File: src/rtl/mmcm_seq_pkg.sv
// Shared types for the MMCM lock sequencer.
// State encoding and retry counter width.
package mmcm_seq_pkg;

    localparam int RETRY_W = 4;

    typedef enum logic [2:0] {
        S_HOLD_RST,
        S_WAIT_LOCK,
        S_STABLE,
        S_RUN,
        S_PWRDN,
        S_FAULT
    } state_e;

endpackage

File: src/rtl/mmcm_seq_sync.sv
// Two-flop synchronizer for the asynchronous MMCM LOCKED status.
// Both stages clear to 0 on reset.
module mmcm_seq_sync (
    input  logic clk_i,
    input  logic rst_i,
    input  logic d_i,
    output logic q_o
);

    logic [1:0] sync_q;

    always_ff @(posedge clk_i) begin
        if (rst_i) begin
            sync_q <= 2'b00;
        end else begin
            sync_q <= {sync_q[0], d_i};
        end
    end

    assign q_o = sync_q[1];

endmodule

File: src/rtl/mmcm_lock_sequencer.sv
// MMCM reset/lock sequencer: hold reset, wait for lock, qualify, run.
// Define MMCM_SEQ_AUTO_RELOCK_EN to relock automatically after loss of lock.
module mmcm_lock_sequencer
    import mmcm_seq_pkg::*;
#(
    parameter int RST_HOLD_CYCLES     = 16,
    parameter int LOCK_TIMEOUT_CYCLES = 65535,
    parameter int LOCK_STABLE_CYCLES  = 64,
    parameter int MAX_RETRIES         = 3
) (
    input  logic               CLK,
    input  logic               RST,
    input  logic               MMCM_LOCKED,
    input  logic               PWRDWN_REQ,
    input  logic               FAULT_CLR,
    output logic               MMCM_RST,
    output logic               MMCM_PWRDWN,
    output logic               READY,
    output logic               FAULT,
    output logic               LOL_PULSE,
    output logic [RETRY_W-1:0] RETRY_CNT
);

    localparam int HOLD_W = $clog2(RST_HOLD_CYCLES + 1);
    localparam int TMO_W  = $clog2(LOCK_TIMEOUT_CYCLES + 1);
    localparam int STB_W  = $clog2(LOCK_STABLE_CYCLES + 1);

    localparam logic [HOLD_W-1:0]  HOLD_LAST = HOLD_W'(RST_HOLD_CYCLES - 1);
    localparam logic [HOLD_W-1:0]  HOLD_MAX  = HOLD_W'(RST_HOLD_CYCLES);
    localparam logic [TMO_W-1:0]   TMO_LAST  = TMO_W'(LOCK_TIMEOUT_CYCLES - 1);
    localparam logic [TMO_W-1:0]   TMO_MAX   = TMO_W'(LOCK_TIMEOUT_CYCLES);
    localparam logic [STB_W-1:0]   STB_LAST  = STB_W'(LOCK_STABLE_CYCLES - 1);
    localparam logic [STB_W-1:0]   STB_MAX   = STB_W'(LOCK_STABLE_CYCLES);
    localparam logic [RETRY_W-1:0] RETRY_MAX = RETRY_W'(MAX_RETRIES);

    logic locked_s;

    mmcm_seq_sync u_sync (
        .clk_i (CLK),
        .rst_i (RST),
        .d_i   (MMCM_LOCKED),
        .q_o   (locked_s)
    );

    state_e             state_q, state_d;
    logic [HOLD_W-1:0]  hold_q, hold_d;
    logic [TMO_W-1:0]   tmo_q, tmo_d;
    logic [STB_W-1:0]   stb_q, stb_d;
    logic [RETRY_W-1:0] retry_q, retry_d;
    logic               mrst_q, mrst_d;
    logic               pwdn_q, pwdn_d;
    logic               ready_q, ready_d;
    logic               fault_q, fault_d;
    logic               lol_q, lol_d;

    always_comb begin
        state_d = state_q;
        retry_d = retry_q;
        lol_d   = 1'b0;
        if (PWRDWN_REQ) begin
            state_d = S_PWRDN;
        end else begin
            unique case (state_q)
                S_HOLD_RST: begin
                    if (hold_q >= HOLD_LAST) state_d = S_WAIT_LOCK;
                end
                S_WAIT_LOCK: begin
                    // a lock seen on the timeout cycle still wins
                    if (locked_s) begin
                        state_d = S_STABLE;
                    end else if (tmo_q >= TMO_LAST) begin
                        if (retry_q < RETRY_MAX) begin
                            retry_d = retry_q + RETRY_W'(1);
                            state_d = S_HOLD_RST;
                        end else begin
                            state_d = S_FAULT;
                        end
                    end
                end
                S_STABLE: begin
                    if (!locked_s) begin
                        state_d = S_WAIT_LOCK;
                    end else if (stb_q >= STB_LAST) begin
                        state_d = S_RUN;
                    end
                end
                S_RUN: begin
                    if (!locked_s) begin
                        lol_d = 1'b1;
`ifdef MMCM_SEQ_AUTO_RELOCK_EN
                        state_d = S_HOLD_RST;
                        retry_d = '0;
`else
                        state_d = S_FAULT;
`endif
                    end
                end
                S_PWRDN: begin
                    state_d = S_HOLD_RST;
                    retry_d = '0;
                end
                S_FAULT: begin
                    if (FAULT_CLR) begin
                        state_d = S_HOLD_RST;
                        retry_d = '0;
                    end
                end
                default: state_d = S_HOLD_RST;
            endcase
        end
    end

    // every state entry restarts its counter from zero
    always_comb begin
        hold_d = hold_q;
        tmo_d  = tmo_q;
        stb_d  = stb_q;
        if (state_d != state_q) begin
            hold_d = '0;
            tmo_d  = '0;
            stb_d  = '0;
        end else begin
            if (state_q == S_HOLD_RST && hold_q != HOLD_MAX)
                hold_d = hold_q + HOLD_W'(1);
            if (state_q == S_WAIT_LOCK && tmo_q != TMO_MAX)
                tmo_d = tmo_q + TMO_W'(1);
            if (state_q == S_STABLE && stb_q != STB_MAX)
                stb_d = stb_q + STB_W'(1);
        end
    end

    always_comb begin
        mrst_d  = state_d inside {S_HOLD_RST, S_PWRDN, S_FAULT};
        pwdn_d  = state_d == S_PWRDN;
        ready_d = state_d == S_RUN;
        fault_d = state_d == S_FAULT;
    end

    always_ff @(posedge CLK) begin
        if (RST) begin
            state_q <= S_HOLD_RST;
            hold_q  <= '0;
            tmo_q   <= '0;
            stb_q   <= '0;
            retry_q <= '0;
            mrst_q  <= 1'b1;
            pwdn_q  <= 1'b0;
            ready_q <= 1'b0;
            fault_q <= 1'b0;
            lol_q   <= 1'b0;
        end else begin
            state_q <= state_d;
            hold_q  <= hold_d;
            tmo_q   <= tmo_d;
            stb_q   <= stb_d;
            retry_q <= retry_d;
            mrst_q  <= mrst_d;
            pwdn_q  <= pwdn_d;
            ready_q <= ready_d;
            fault_q <= fault_d;
            lol_q   <= lol_d;
        end
    end

    assign MMCM_RST    = mrst_q;
    assign MMCM_PWRDWN = pwdn_q;
    assign READY       = ready_q;
    assign FAULT       = fault_q;
    assign LOL_PULSE   = lol_q;
    assign RETRY_CNT   = retry_q;

endmodule

File: config.mk
export PLATFORM = asap7
export DESIGN_NAME = mmcm_lock_sequencer
export DESIGN_NICKNAME = d
export VERILOG_FILES = /design/src/rtl/mmcm_seq_pkg.sv /design/src/rtl/mmcm_seq_sync.sv /design/src/rtl/mmcm_lock_sequencer.sv
export SDC_FILE = /design/constraint.sdc
export NUM_CORES = 1
export LEC_CHECK = 0
export ABC_AREA = 1
export BUFFER_PORTS_ARGS = -buffer_cell BUFx2_ASAP7_75t_R
export CAP_MARGIN = 10
export CELL_PAD_IN_SITES_DETAIL_PLACEMENT = 2
export CELL_PAD_IN_SITES_GLOBAL_PLACEMENT = 2
export CORE_MARGIN = 1
export CORE_UTILIZATION = 40
export CORNER = BC
export CTS_CLUSTER_SIZE = 10
export DETAILED_ROUTE_END_ITERATION = 10
export PLACE_DENSITY_LB_ADDON = 0.1
export SYNTH_ARGS = -nofsm -noshare
export SYNTH_HDL_FRONTEND = slang
export SYNTH_HIERARCHICAL = 1
export SYNTH_MINIMUM_KEEP_SIZE = 0
export SYNTH_SLANG_ARGS = --single-unit
File: constraint.sdc
# times in ps, capacitances in fF
create_clock -name CLK -period 659 [get_ports CLK]
set_clock_uncertainty 20 [all_clocks]
set_input_delay 131.8 -clock CLK [delete_from_list [all_inputs] [get_ports CLK]]
set_output_delay 131.8 -clock CLK [all_outputs]
set_load 1 [all_outputs]
==> results.md, run 1 <==
### STA
- **post-route clock period utilization** 55.5%
- **Slew Limit Fails** 0
- **Final min period** 366 ps
- **RSZ-0062 raised after global routing** no
- **Slew headroom** 24.7%
- **final setup margin** 293 ps
- **Setup violations, final** 0
- **Setup Total Neg Slack** 0 ps
- **highest clock rate** 2730 MHz
- **slew at the pin closest to its max-slew limit** 241 ps
- **Final Hold Fails** 0

### Global route
- **vias in the first global route** 2186
- **global route total overflow** 0
- **total routing usage reported by global routing** 5.30%
- **maximum number of pins on one net before global-route repair** 29
- **global-route wire length before repair** 992 µm

### Cells and area
- **Area Overhead vs Synth** 4.59%
- **post-layout util** 42.4%
- **fraction of final layout cells sized beyond drive strength 1** 35.4%
- **fin cells** 359
- **fin nets** 289
- **area of all placed cells without fillers** 42.5 µm²
- **antenna diode instance count** 0

### Floorplanning
- **starting density of the core** 40.5%
- **I/O pins** 14
- **DIE WIDTH** 12.1 µm
- **Die ar.** 146 µm²
- **overall die height** 12.1 µm
- **number of placement rows** 37
- **core box area** 100 µm²

### Critical path
- **largest driver fanout on the critical path** 28
- **Buf/Inv on CP** 1
- **Worst Setup Path Type** register to register
- **Worst Path Required** 674 ps
- **maximum cell stage delay along the critical path** 111 ps
- **total number of cells along the worst setup path** 8
- **critical-path cell with the highest stage delay** XOR2x2
- **Worst Reg-to-Reg Cells** 8
- **kind of cell with the highest combined delay on the critical path** XOR/XNOR gates
- **minimum setup slack among reg-to-reg paths** 293 ps
- **Worst Setup End Kind** register
- **arrival time worst endpoint** 381 ps
- **CP Cell Sequence** INVx11, NAND2x2, NOR2x2, AND4x1, OAI21x1, NAND2x1, XOR2x2, NOR3x1
- **Worst Setup Start Kind** register

### Routing
- **post-detailed-route wirelength per cell** 1.61 µm
- **number of antenna-violating nets in the routed design** 0
- **DRT Pass-1 Iters** 2
- **overall routed net length** 578 µm
- **initial drt markers** 56
- **detailed-route via count** 2019
- **number of vias per cell** 5.62
- **final routed DRC violation total** 0

### Placement
- **setup slack after placement** 260 ps
- **Post-DP HPWL** 448 µm
- **port bufs** 13
- **area after detailed placement** 41.8 µm²
- **Placed Cells** 351
- **final estimated routing congestion in global placement** 0.507

### Pwr
- **switching fraction of total power** 27.5%
- **part of the power in registers** 55.6%
- **net load switching power** 0.0482 mW
- **leakage power figure** 23.9 nW
- **power density over the cells** 4120 nW/µm²
- **combinational group share of total power** 11.1%
- **Pint** 0.127 mW
- **clock power share** 33.3%
- **maximum vdd ir drop** 1050 µV

### Logic synthesis
- **main combinational cell family by area after synthesis** simple AND/OR/NAND/NOR gates
- **adder-cell share of the synthesized area** 0%
- **XOR/XNOR share of the synthesized area** 7.92%
- **fraction of the mapped netlist area in compound gates** 9.32%
- **flop and latch count out of synthesis** 42
- **total of warnings raised by yosys** 33
- **share of async-settable or async-resettable flops after synthesis** 0%
- **Seq/Total Area, Yosys** 30.1%
- **Unique masters post-synth** 35
- **number of standard cells after synthesis** 272
- **Post-Syn Area per Cell** 0.150 µm²
- **Post-Synthesis Net Count** 277
- **simple-gate share of the synthesized area** 42.0%
- **Post-Synthesis Cell Area** 40.7 µm²
- **top_reg_cell synth** DFFHQNx1

### Clock tree
- **count of hold-fix buffers inserted at cts** 0
- **TritonCTS clock tree** built
- **post-CTS clock slew at the launch and capture registers of the worst setup and hold paths** 30 ps
- **cts bufs inserted** 5
- **clock sinks** 42
- **cell at the root of the clock tree** BUFx2
- **Post-CTS Setup Bufs** 0
- **CTS H-tree depth** 2
- **post-CTS sizing** 0
- **insertion delay to the later sink of the worst-skew pair** 42 ps
- **CTS max path bufs** 2

### Run status
- **run status** completed

### Min path
- **depth of the worst hold-timing path** 1
- **worst min-delay path category** register to register

### Flow run
- **max-capacitance violation count** 0

[per-stage QoR]
stage | hold slack (ps) | total power, mW
4_1_cts | 18.4 | 0.177
6_report | 18.4 | 0.175
2_1_floorplan | 15.8 | 0.124
3_3_place_gp | 16.7 | 0.121
5_1_grt | 19.6 | 0.181
3_5_place_dp | 17.2 | 0.121
[final cells by class]
cell class | count | area [µm²]
sequential | 42 | 12.2
inverter | 40 | 2.11
multi-input combinational | 180 | 24.1
clock buffer | 8 | 0.787
tap | 74 | 2.16
fill | 584 | 57.8
timing repair buffer | 15 | 1.12
[cells in the final DEF (no fill, tap or decap), drive strengths merged, types with 3 or more instances in the layout]
master	netlist	routed
AND2	8	8
AND3	7	7
AND4	4	4
AO21	6	6
AOI21	11	11
BUF	10	23
DFFHQN	42	42
INV	40	40
NAND2	35	35
NAND3	4	4
NOR2	29	29
NOR3	31	31
OA21	4	4
OAI21	10	10
OR2	3	3
OR4	3	3
XNOR2	7	7
XOR2	13	13
[registers in the layout, summed over array words and instances (netlist names)]
signal,cells
tmo_q,16
MMCM_PWRDWN,1
state_q,3
MMCM_RST,1
LOL_PULSE,1
stb_q,7
hold_q,5
RETRY_CNT,4
u_sync/sync_q,2
READY,1
FAULT,1
[path summary, 6_finish.rpt]
path | startpoint | end
worst max-delay path | state_q[0] | hold_q[4]
worst min-delay path | u_sync/sync_q[0] | u_sync/sync_q[1]
worst max register to register | state_q[0] | hold_q[4]
worst min register to register | u_sync/sync_q[0] | u_sync/sync_q[1]
[Yosys cell counts, drive strengths merged (3+ instances only)]
| cell | instances | share of area [%] |
|---|---|---|
| AND2 | 8 | 1.7 |
| AND3 | 7 | 1.5 |
| AND4 | 4 | 1.0 |
| AO21 | 6 | 1.3 |
| AOI21 | 11 | 3.2 |
| BUF | 10 | 5.4 |
| DFFHQN | 42 | 30 |
| INV | 40 | 5.2 |
| NAND2 | 35 | 8.2 |
| NAND3 | 4 | 1.6 |
| NOR2 | 29 | 7.0 |
| NOR3 | 31 | 19 |
| OA21 | 4 | 1.0 |
| OAI21 | 10 | 2.9 |
| OR2 | 3 | 0.72 |
| OR4 | 3 | 0.75 |
| XNOR2 | 7 | 2.8 |
| XOR2 | 13 | 5.2 |
[power by group through the flow]
stage	sequential (mW)	clock, mW	combinational, mW
floorplan	0.101	0	0.0231
global placement	0.101	0	0.0197
detailed placement	0.101	0	0.0198
CTS	0.0974	0.0600	0.0198
global route	0.0975	0.0629	0.0204
finish	0.0974	0.0584	0.0195
[cells by family (layout without fill, tap and decap cells)]
kind of cell / Yosys count / in the layout
flip-flops: 42 / 42
AND/OR/NAND/NOR: 126 / 126
buffers and inverters: 50 / 63
AO/OA/AOI/OAI: 34 / 34
XOR/XNOR: 20 / 20
[layer usage]
metal,vias to the layer above,global-route usage (%),wire length [µm]
M5,0,2.04,16
M2,1111,11.9,255
M6,0,0,0
M7,-,0,0
M3,28,10.3,286
M4,15,1.76,19
M1,865,-,-
(Power assumes the default switching activity.)
==> run 2: changes to the inputs <==
Clock period 659 ps to 350 ps, I/O delays scaled along.
==> run 2 against run 1 <==
  * Maximum frequency rose by 26%
  * Final cell count rose by 0.84%
  * Worst hold slack got worse by 1.4 ps
  * Clock power rose by 42%
  * First-iteration DRC count fell by 34%
  * Wire length rose by 1.2%
  * Register-to-register slack got worse by 230 ps
  * Sequential cell count did not move
  * Clock-buffer cell count fell by 1
  * Combinational power rose by 110%
  * Via count rose by 0.35%
  * Sequential share of layout area fell by 0.17 points
  * Critical endpoint is now stb_q[1]
  * Largest cell class unchanged
  * Largest power group unchanged
==> results.md, run 2 (synthesis results as in run 1) <==
### Critical path
- **Buf/Inv on CP** 1
- **critical-path cell with the highest stage delay** DFFHQNx1
- **minimum setup slack among reg-to-reg paths** 60 ps
- **total number of cells along the worst setup path** 9
- **Worst setup endpoint** stb_q[1]
- **destination of the worst register-to-register timing path** stb_q[1]
- **startpoint of the worst register-to-register path** state_q[1]
- **kind of cell with the highest combined delay on the critical path** simple AND/OR/NAND/NOR gates
- **arrival time worst endpoint** 298 ps
- **launch point of the worst path** state_q[1]
- **Worst Setup Path Type** register to register
- **Worst Setup End Kind** register
- **largest driver fanout on the critical path** 15
- **Worst Reg-to-Reg Cells** 9
- **CP Cell Sequence** NOR2x2, NAND2x2, NOR3x2, NOR3x1, OAI21x1, AOI21x1, OAI21x1, BUFx3, NOR3x1
- **Worst Path Required** 358 ps
- **Worst Setup Start Kind** register
- **maximum cell stage delay along the critical path** 71 ps

### Cells and area
- **fraction of final layout cells sized beyond drive strength 1** 36.1%
- **area used by multi-input combinational logic** 24.1 µm²
- **registers with the most flip-flops** tmo_q x16, stb_q x7, hold_q x5
- **flip-flop count of the largest register, all copies and words added** 16
- **register containing the most flip-flops in the final layout** tmo_q
- **register area** 12.2 µm²
- **commonest cells after routing, fill and taps aside** DFFHQNx1, INVx1, NAND2x1
- **leading cell type in the layout, fill and taps excluded** DFFHQNx1
- **count of fill cells added during filler insertion** 593
- **antenna diode instance count** 0
- **fin nets** 293
- **Area Overhead vs Synth** 5.20%
- **area of all placed cells without fillers** 42.8 µm²

### Clock tree
- **Post-CTS Setup Bufs** 0
- **post-CTS sizing** 0
- **cell at the root of the clock tree** BUFx2
- **clock sinks** 42
- **TritonCTS clock tree** built
- **cts bufs inserted** 5
- **count of hold-fix buffers inserted at cts** 0
- **CTS H-tree depth** 2
- **insertion delay to the later sink of the worst-skew pair** 40 ps
- **CTS max path bufs** 2
- **post-CTS clock slew at the launch and capture registers of the worst setup and hold paths** 27 ps

### Placement
- **area after detailed placement** 42.3 µm²
- **port bufs** 13
- **final estimated routing congestion in global placement** 0.506
- **Post-DP HPWL** 478 µm

### Floorplanning
- **overall die height** 12.1 µm
- **I/O pins** 14
- **starting density of the core** 40.5%
- **number of placement rows** 37
- **Die ar.** 146 µm²
- **core box area** 100 µm²
- **DIE WIDTH** 12.1 µm

### Routing
- **final routed DRC violation total** 0
- **initial drt markers** 37
- **number of vias per cell** 5.60
- **DRT Pass-1 Iters** 3
- **total routed wire length on the M2 layer** 259 µm
- **uppermost signal routing layer after detailed routing** M5
- **M4 wire length** 16 µm
- **detailed-route via count** 2026
- **total M3 wirelength after detailed routing** 295 µm
- **overall routed net length** 585 µm
- **number of antenna-violating nets in the routed design** 0
- **post-detailed-route wirelength per cell** 1.62 µm

### Min path
- **worst min-delay path category** input port to register

### Pwr
- **maximum vdd ir drop** 1640 µV
- **leakage power figure** 24.1 nW
- **power density over the cells** 7170 nW/µm²

### STA
- **Setup Total Neg Slack** 0 ps
- **Final Hold Fails** 0
- **Setup violations, final** 0
- **RSZ-0062 raised after global routing** no
- **Final min period** 290 ps
- **Slew headroom** 73.4%
- **Slew Limit Fails** 0
- **highest clock rate** 3450 MHz
- **worst hold margin** 17.0 ps
- **slew at the pin closest to its max-slew limit** 85.2 ps
- **post-route clock period utilization** 82.9%

### Flow run
- **max-capacitance violation count** 0

### Global route
- **maximum number of pins on one net before global-route repair** 16
- **vias in the first global route** 2216
- **global route total overflow** 0
- **total routing usage reported by global routing** 5.39%
- **global-route wire length before repair** 1.02 mm

### Run status
- **run status** completed

[run 2: cell count changes in the layout (fill, tap and decap cells not counted)]
cell    before  now
BUFx12       1    0
BUFx6f       0    3
BUFx3        2    3
BUFx4f       1    0
BUFx2       19   20
[run 2: area by class of cell]
class | instances | area share, %
clock buffers | 7 | 1.19
inverters | 40 | 4.94
multi-input cells | 180 | 56.4
flip-flops and latches | 42 | 28.6
well taps | 74 | 5.04
repair buffers | 19 | 3.85
[run 2: worst min path at each step]
stage                                 from               end  slack (ps)  cells after the start
after floorplan           u_sync/sync_q[0]  u_sync/sync_q[1]          16                      1
after global placement    u_sync/sync_q[0]  u_sync/sync_q[1]          16                      1
after detailed placement  u_sync/sync_q[0]  u_sync/sync_q[1]          17                      1
after CTS                      MMCM_LOCKED  u_sync/sync_q[0]          15                      3
after global routing           MMCM_LOCKED  u_sync/sync_q[0]          12                      3
final                          MMCM_LOCKED  u_sync/sync_q[0]          17                      3
[run 2: per-stage QoR]
stage          cells  utilization (%)  total power [mW]  worst slack (ps)
3_5_place_dp     355             42.1             0.232              57.2
2_1_floorplan    272                -             0.233               106
5_1_grt          362             42.6             0.318              46.9
3_3_place_gp     355             42.1             0.232              62.2
6_report         362             42.6             0.307              60.0
4_1_cts          362             42.6             0.311              57.8
[run 2: power breakdown]
part           switching (mW)  internal (mW)  leakage, nW  total [mW]
clock network          0.0566         0.0266        0.304      0.0832
registers             0.00207          0.181         6.87       0.183
logic                  0.0286         0.0118         17.0      0.0404
total                  0.0872          0.220         24.1       0.307
[run 2: routing by layer]
| metal | GRT usage [%] | vias to the layer above |
|---|---|---|
| M1 | - | 872 |
| M2 | 12.1 | 1111 |
| M3 | 10.9 | 29 |
| M4 | 1.57 | 14 |
| M5 | 1.76 | 0 |
| M6 | 0 | 0 |
| M7 | 0 | - |
[run 2: worst min-delay path: stages]
cell,delay (ps)
BUFx2,11
INVx2,5
NOR2x2,5
==> run 3: changes to the inputs <==
Settings changed: ABC_AREA 1 to 0.
Clock period 350 ps to 290 ps, I/O delays scaled along.
==> run 3 against run 2 <==
  * Worst setup slack lost 45 ps
  * Final cell count shrank 10%
  * Core utilization is 2.0 points higher
  * Synthesized cell count fell by 11%
  * Cell area decreased by 17%
  * Maximum frequency is 5.4% higher
  * Clock-buffer cell count increased by 1
  * Sequential share of layout area rose by 5.7 points
  * Critical path type unchanged
  * Critical endpoint is now tmo_q[1]
  * Largest cell class unchanged
==> results.md, run 3 <==
### Cells and area
- **area used by multi-input combinational logic** 17.5 µm²
- **leading cell type in the layout, fill and taps excluded** DFFHQNx1
- **fraction of final layout cells sized beyond drive strength 1** 31.3%
- **count of fill cells added during filler insertion** 523
- **register containing the most flip-flops in the final layout** tmo_q
- **registers with the most flip-flops** tmo_q x16, stb_q x7, hold_q x5
- **Area Overhead vs Synth** 9.53%
- **register area** 12.2 µm²
- **fin nets** 263
- **flip-flop count of the largest register, all copies and words added** 16
- **antenna diode instance count** 0
- **commonest cells after routing, fill and taps aside** DFFHQNx1, INVx1, OR3x1, BUFx2, NAND2x1

### Clock tree
- **TritonCTS clock tree** built
- **insertion delay to the later sink of the worst-skew pair** 41 ps
- **post-CTS clock slew at the launch and capture registers of the worst setup and hold paths** 30 ps
- **Post-CTS Setup Bufs** 0
- **cell at the root of the clock tree** BUFx2
- **CTS max path bufs** 2
- **cts bufs inserted** 5
- **clock sinks** 42
- **post-CTS sizing** 0
- **count of hold-fix buffers inserted at cts** 0
- **CTS H-tree depth** 2

### Logic synthesis
- **Unique masters post-synth** 35
- **largest cells by area after synthesis** DFFHQNx1, AND2x4, OR3x1
- **top_reg_cell synth** DFFHQNx1
- **Post-Synthesis Cell Area** 32.6 µm²
- **Post-Syn Area per Cell** 0.135 µm²
- **share of async-settable or async-resettable flops after synthesis** 0%
- **flop and latch count out of synthesis** 42
- **Synth top cells by count** DFFHQNx1, INVx1, OR3x1
- **Seq/Total Area, Yosys** 37.6%
- **Post-Synthesis Net Count** 246
- **number of standard cells after synthesis** 241
- **total of warnings raised by yosys** 33
- **most instantiated library cell after synthesis** DFFHQNx1
- **Synth area leader** DFFHQNx1
- **top-area cell type share of the netlist area** 37.6%

### Pwr
- **power density over the cells** 10500 nW/µm²
- **maximum vdd ir drop** 2280 µV
- **leakage power figure** 22.3 nW
- **Design Power** 0.374 mW

### Placement
- **port bufs** 13
- **final estimated routing congestion in global placement** 0.506
- **Post-DP HPWL** 423 µm

### Critical path
- **Worst Setup Path Type** register to register
- **Worst Path Required** 313 ps
- **largest driver fanout on the critical path** 19
- **Worst Setup End Kind** register
- **arrival time worst endpoint** 298 ps
- **Worst Setup Start Kind** register

### Floorplanning
- **overall die height** 11.0 µm
- **core box area** 79.9 µm²
- **starting density of the core** 40.8%
- **number of placement rows** 33
- **DIE WIDTH** 11.0 µm
- **Die ar.** 122 µm²
- **I/O pins** 14

### Routing
- **total routed wire length on the M2 layer** 236 µm
- **total M3 wirelength after detailed routing** 279 µm
- **detailed-route via count** 2006
- **initial drt markers** 55
- **DRT Pass-1 Iters** 3
- **M4 wire length** 19 µm
- **overall routed net length** 552 µm
- **final routed DRC violation total** 0
- **number of vias per cell** 6.17
- **post-detailed-route wirelength per cell** 1.70 µm
- **uppermost signal routing layer after detailed routing** M5
- **number of antenna-violating nets in the routed design** 0

### Global route
- **vias in the first global route** 2124
- **maximum number of pins on one net before global-route repair** 20
- **total routing usage reported by global routing** 5.98%
- **global route total overflow** 0
- **global-route wire length before repair** 954 µm

### STA
- **slew at the pin closest to its max-slew limit** 55.3 ps
- **Slew Limit Fails** 0
- **RSZ-0062 raised after global routing** no
- **Final Hold Fails** 0
- **Slew headroom** 82.7%
- **Final min period** 275 ps
- **Setup violations, final** 0
- **highest clock rate** 3640 MHz
- **post-route clock period utilization** 94.8%
- **Setup Total Neg Slack** 0 ps

### Flow run
- **max-capacitance violation count** 0

### Run status
- **run status** completed

### Min path
- **worst min-delay path category** input port to register

==> run 3: metal layers <==
metal  track usage (%)  up-vias
M7                   0        -
M6                   0        0
M5                2.05        0
M4                1.91       16
M3                12.6       37
M2                12.5     1091
M1                   -      862
==> run 3: cells by family (layout without fill, tap and decap cells) <==
kind of cell | after synthesis | after routing | synth area share, %
buf+inv | 43 | 61 | 8.68
flops | 42 | 42 | 37.6
xor+xnor | 9 | 9 | 4.43
compound gates | 34 | 34 | 13.7
simple gates | 113 | 113 | 35.5
==> run 3: cell type report <==
cell class,count,area share (%)
Multi-Input combinational cell,156,49.0
Sequential cell,42,34.3
Timing Repair Buffer,24,5.35
Clock buffer,8,2.21
Inverter,29,3.68
Tap cell,66,5.39
==> run 3: power breakdown <==
group	switching, mW	internal [mW]	total [mW]
combinational	0.0143	0.00828	0.0226
sequential	0.00158	0.218	0.220
clock	0.0720	0.0594	0.131
==> run 3: worst paths after layout <==
kind                    startpoint                to  slack (ps)  depth (start not counted)
setup / recovery          tmo_q[3]          tmo_q[1]          15                          7
hold / removal         MMCM_LOCKED  u_sync/sync_q[0]           6                          2
setup reg to reg          tmo_q[3]          tmo_q[1]          15                          7
hold reg to reg   u_sync/sync_q[0]  u_sync/sync_q[1]          14                          1
==> run 3: metrics by stage <==
step,instance area [µm²],hold WS (ps),utilization (%),setup WS (ps),std cells
global route,35.7,3.39,44.7,7.99,325
detailed placement,34.9,13.4,43.7,14.0,317
CTS,35.7,5.80,44.7,16.6,325
floorplan,32.6,12.4,-,18.8,241
finish,35.7,6.30,44.7,14.9,325
global placement,34.9,13.1,43.7,16.4,317
==> run 3: critical path, cell delays in order (launching register included) <==
cell and delay [ps]:
DFFHQNx1 48, OR3x1 28, OR5x1 56, OA31x2 27
OA221x2 27, AND4x1 14, BUFx3 26, AND2x4 23
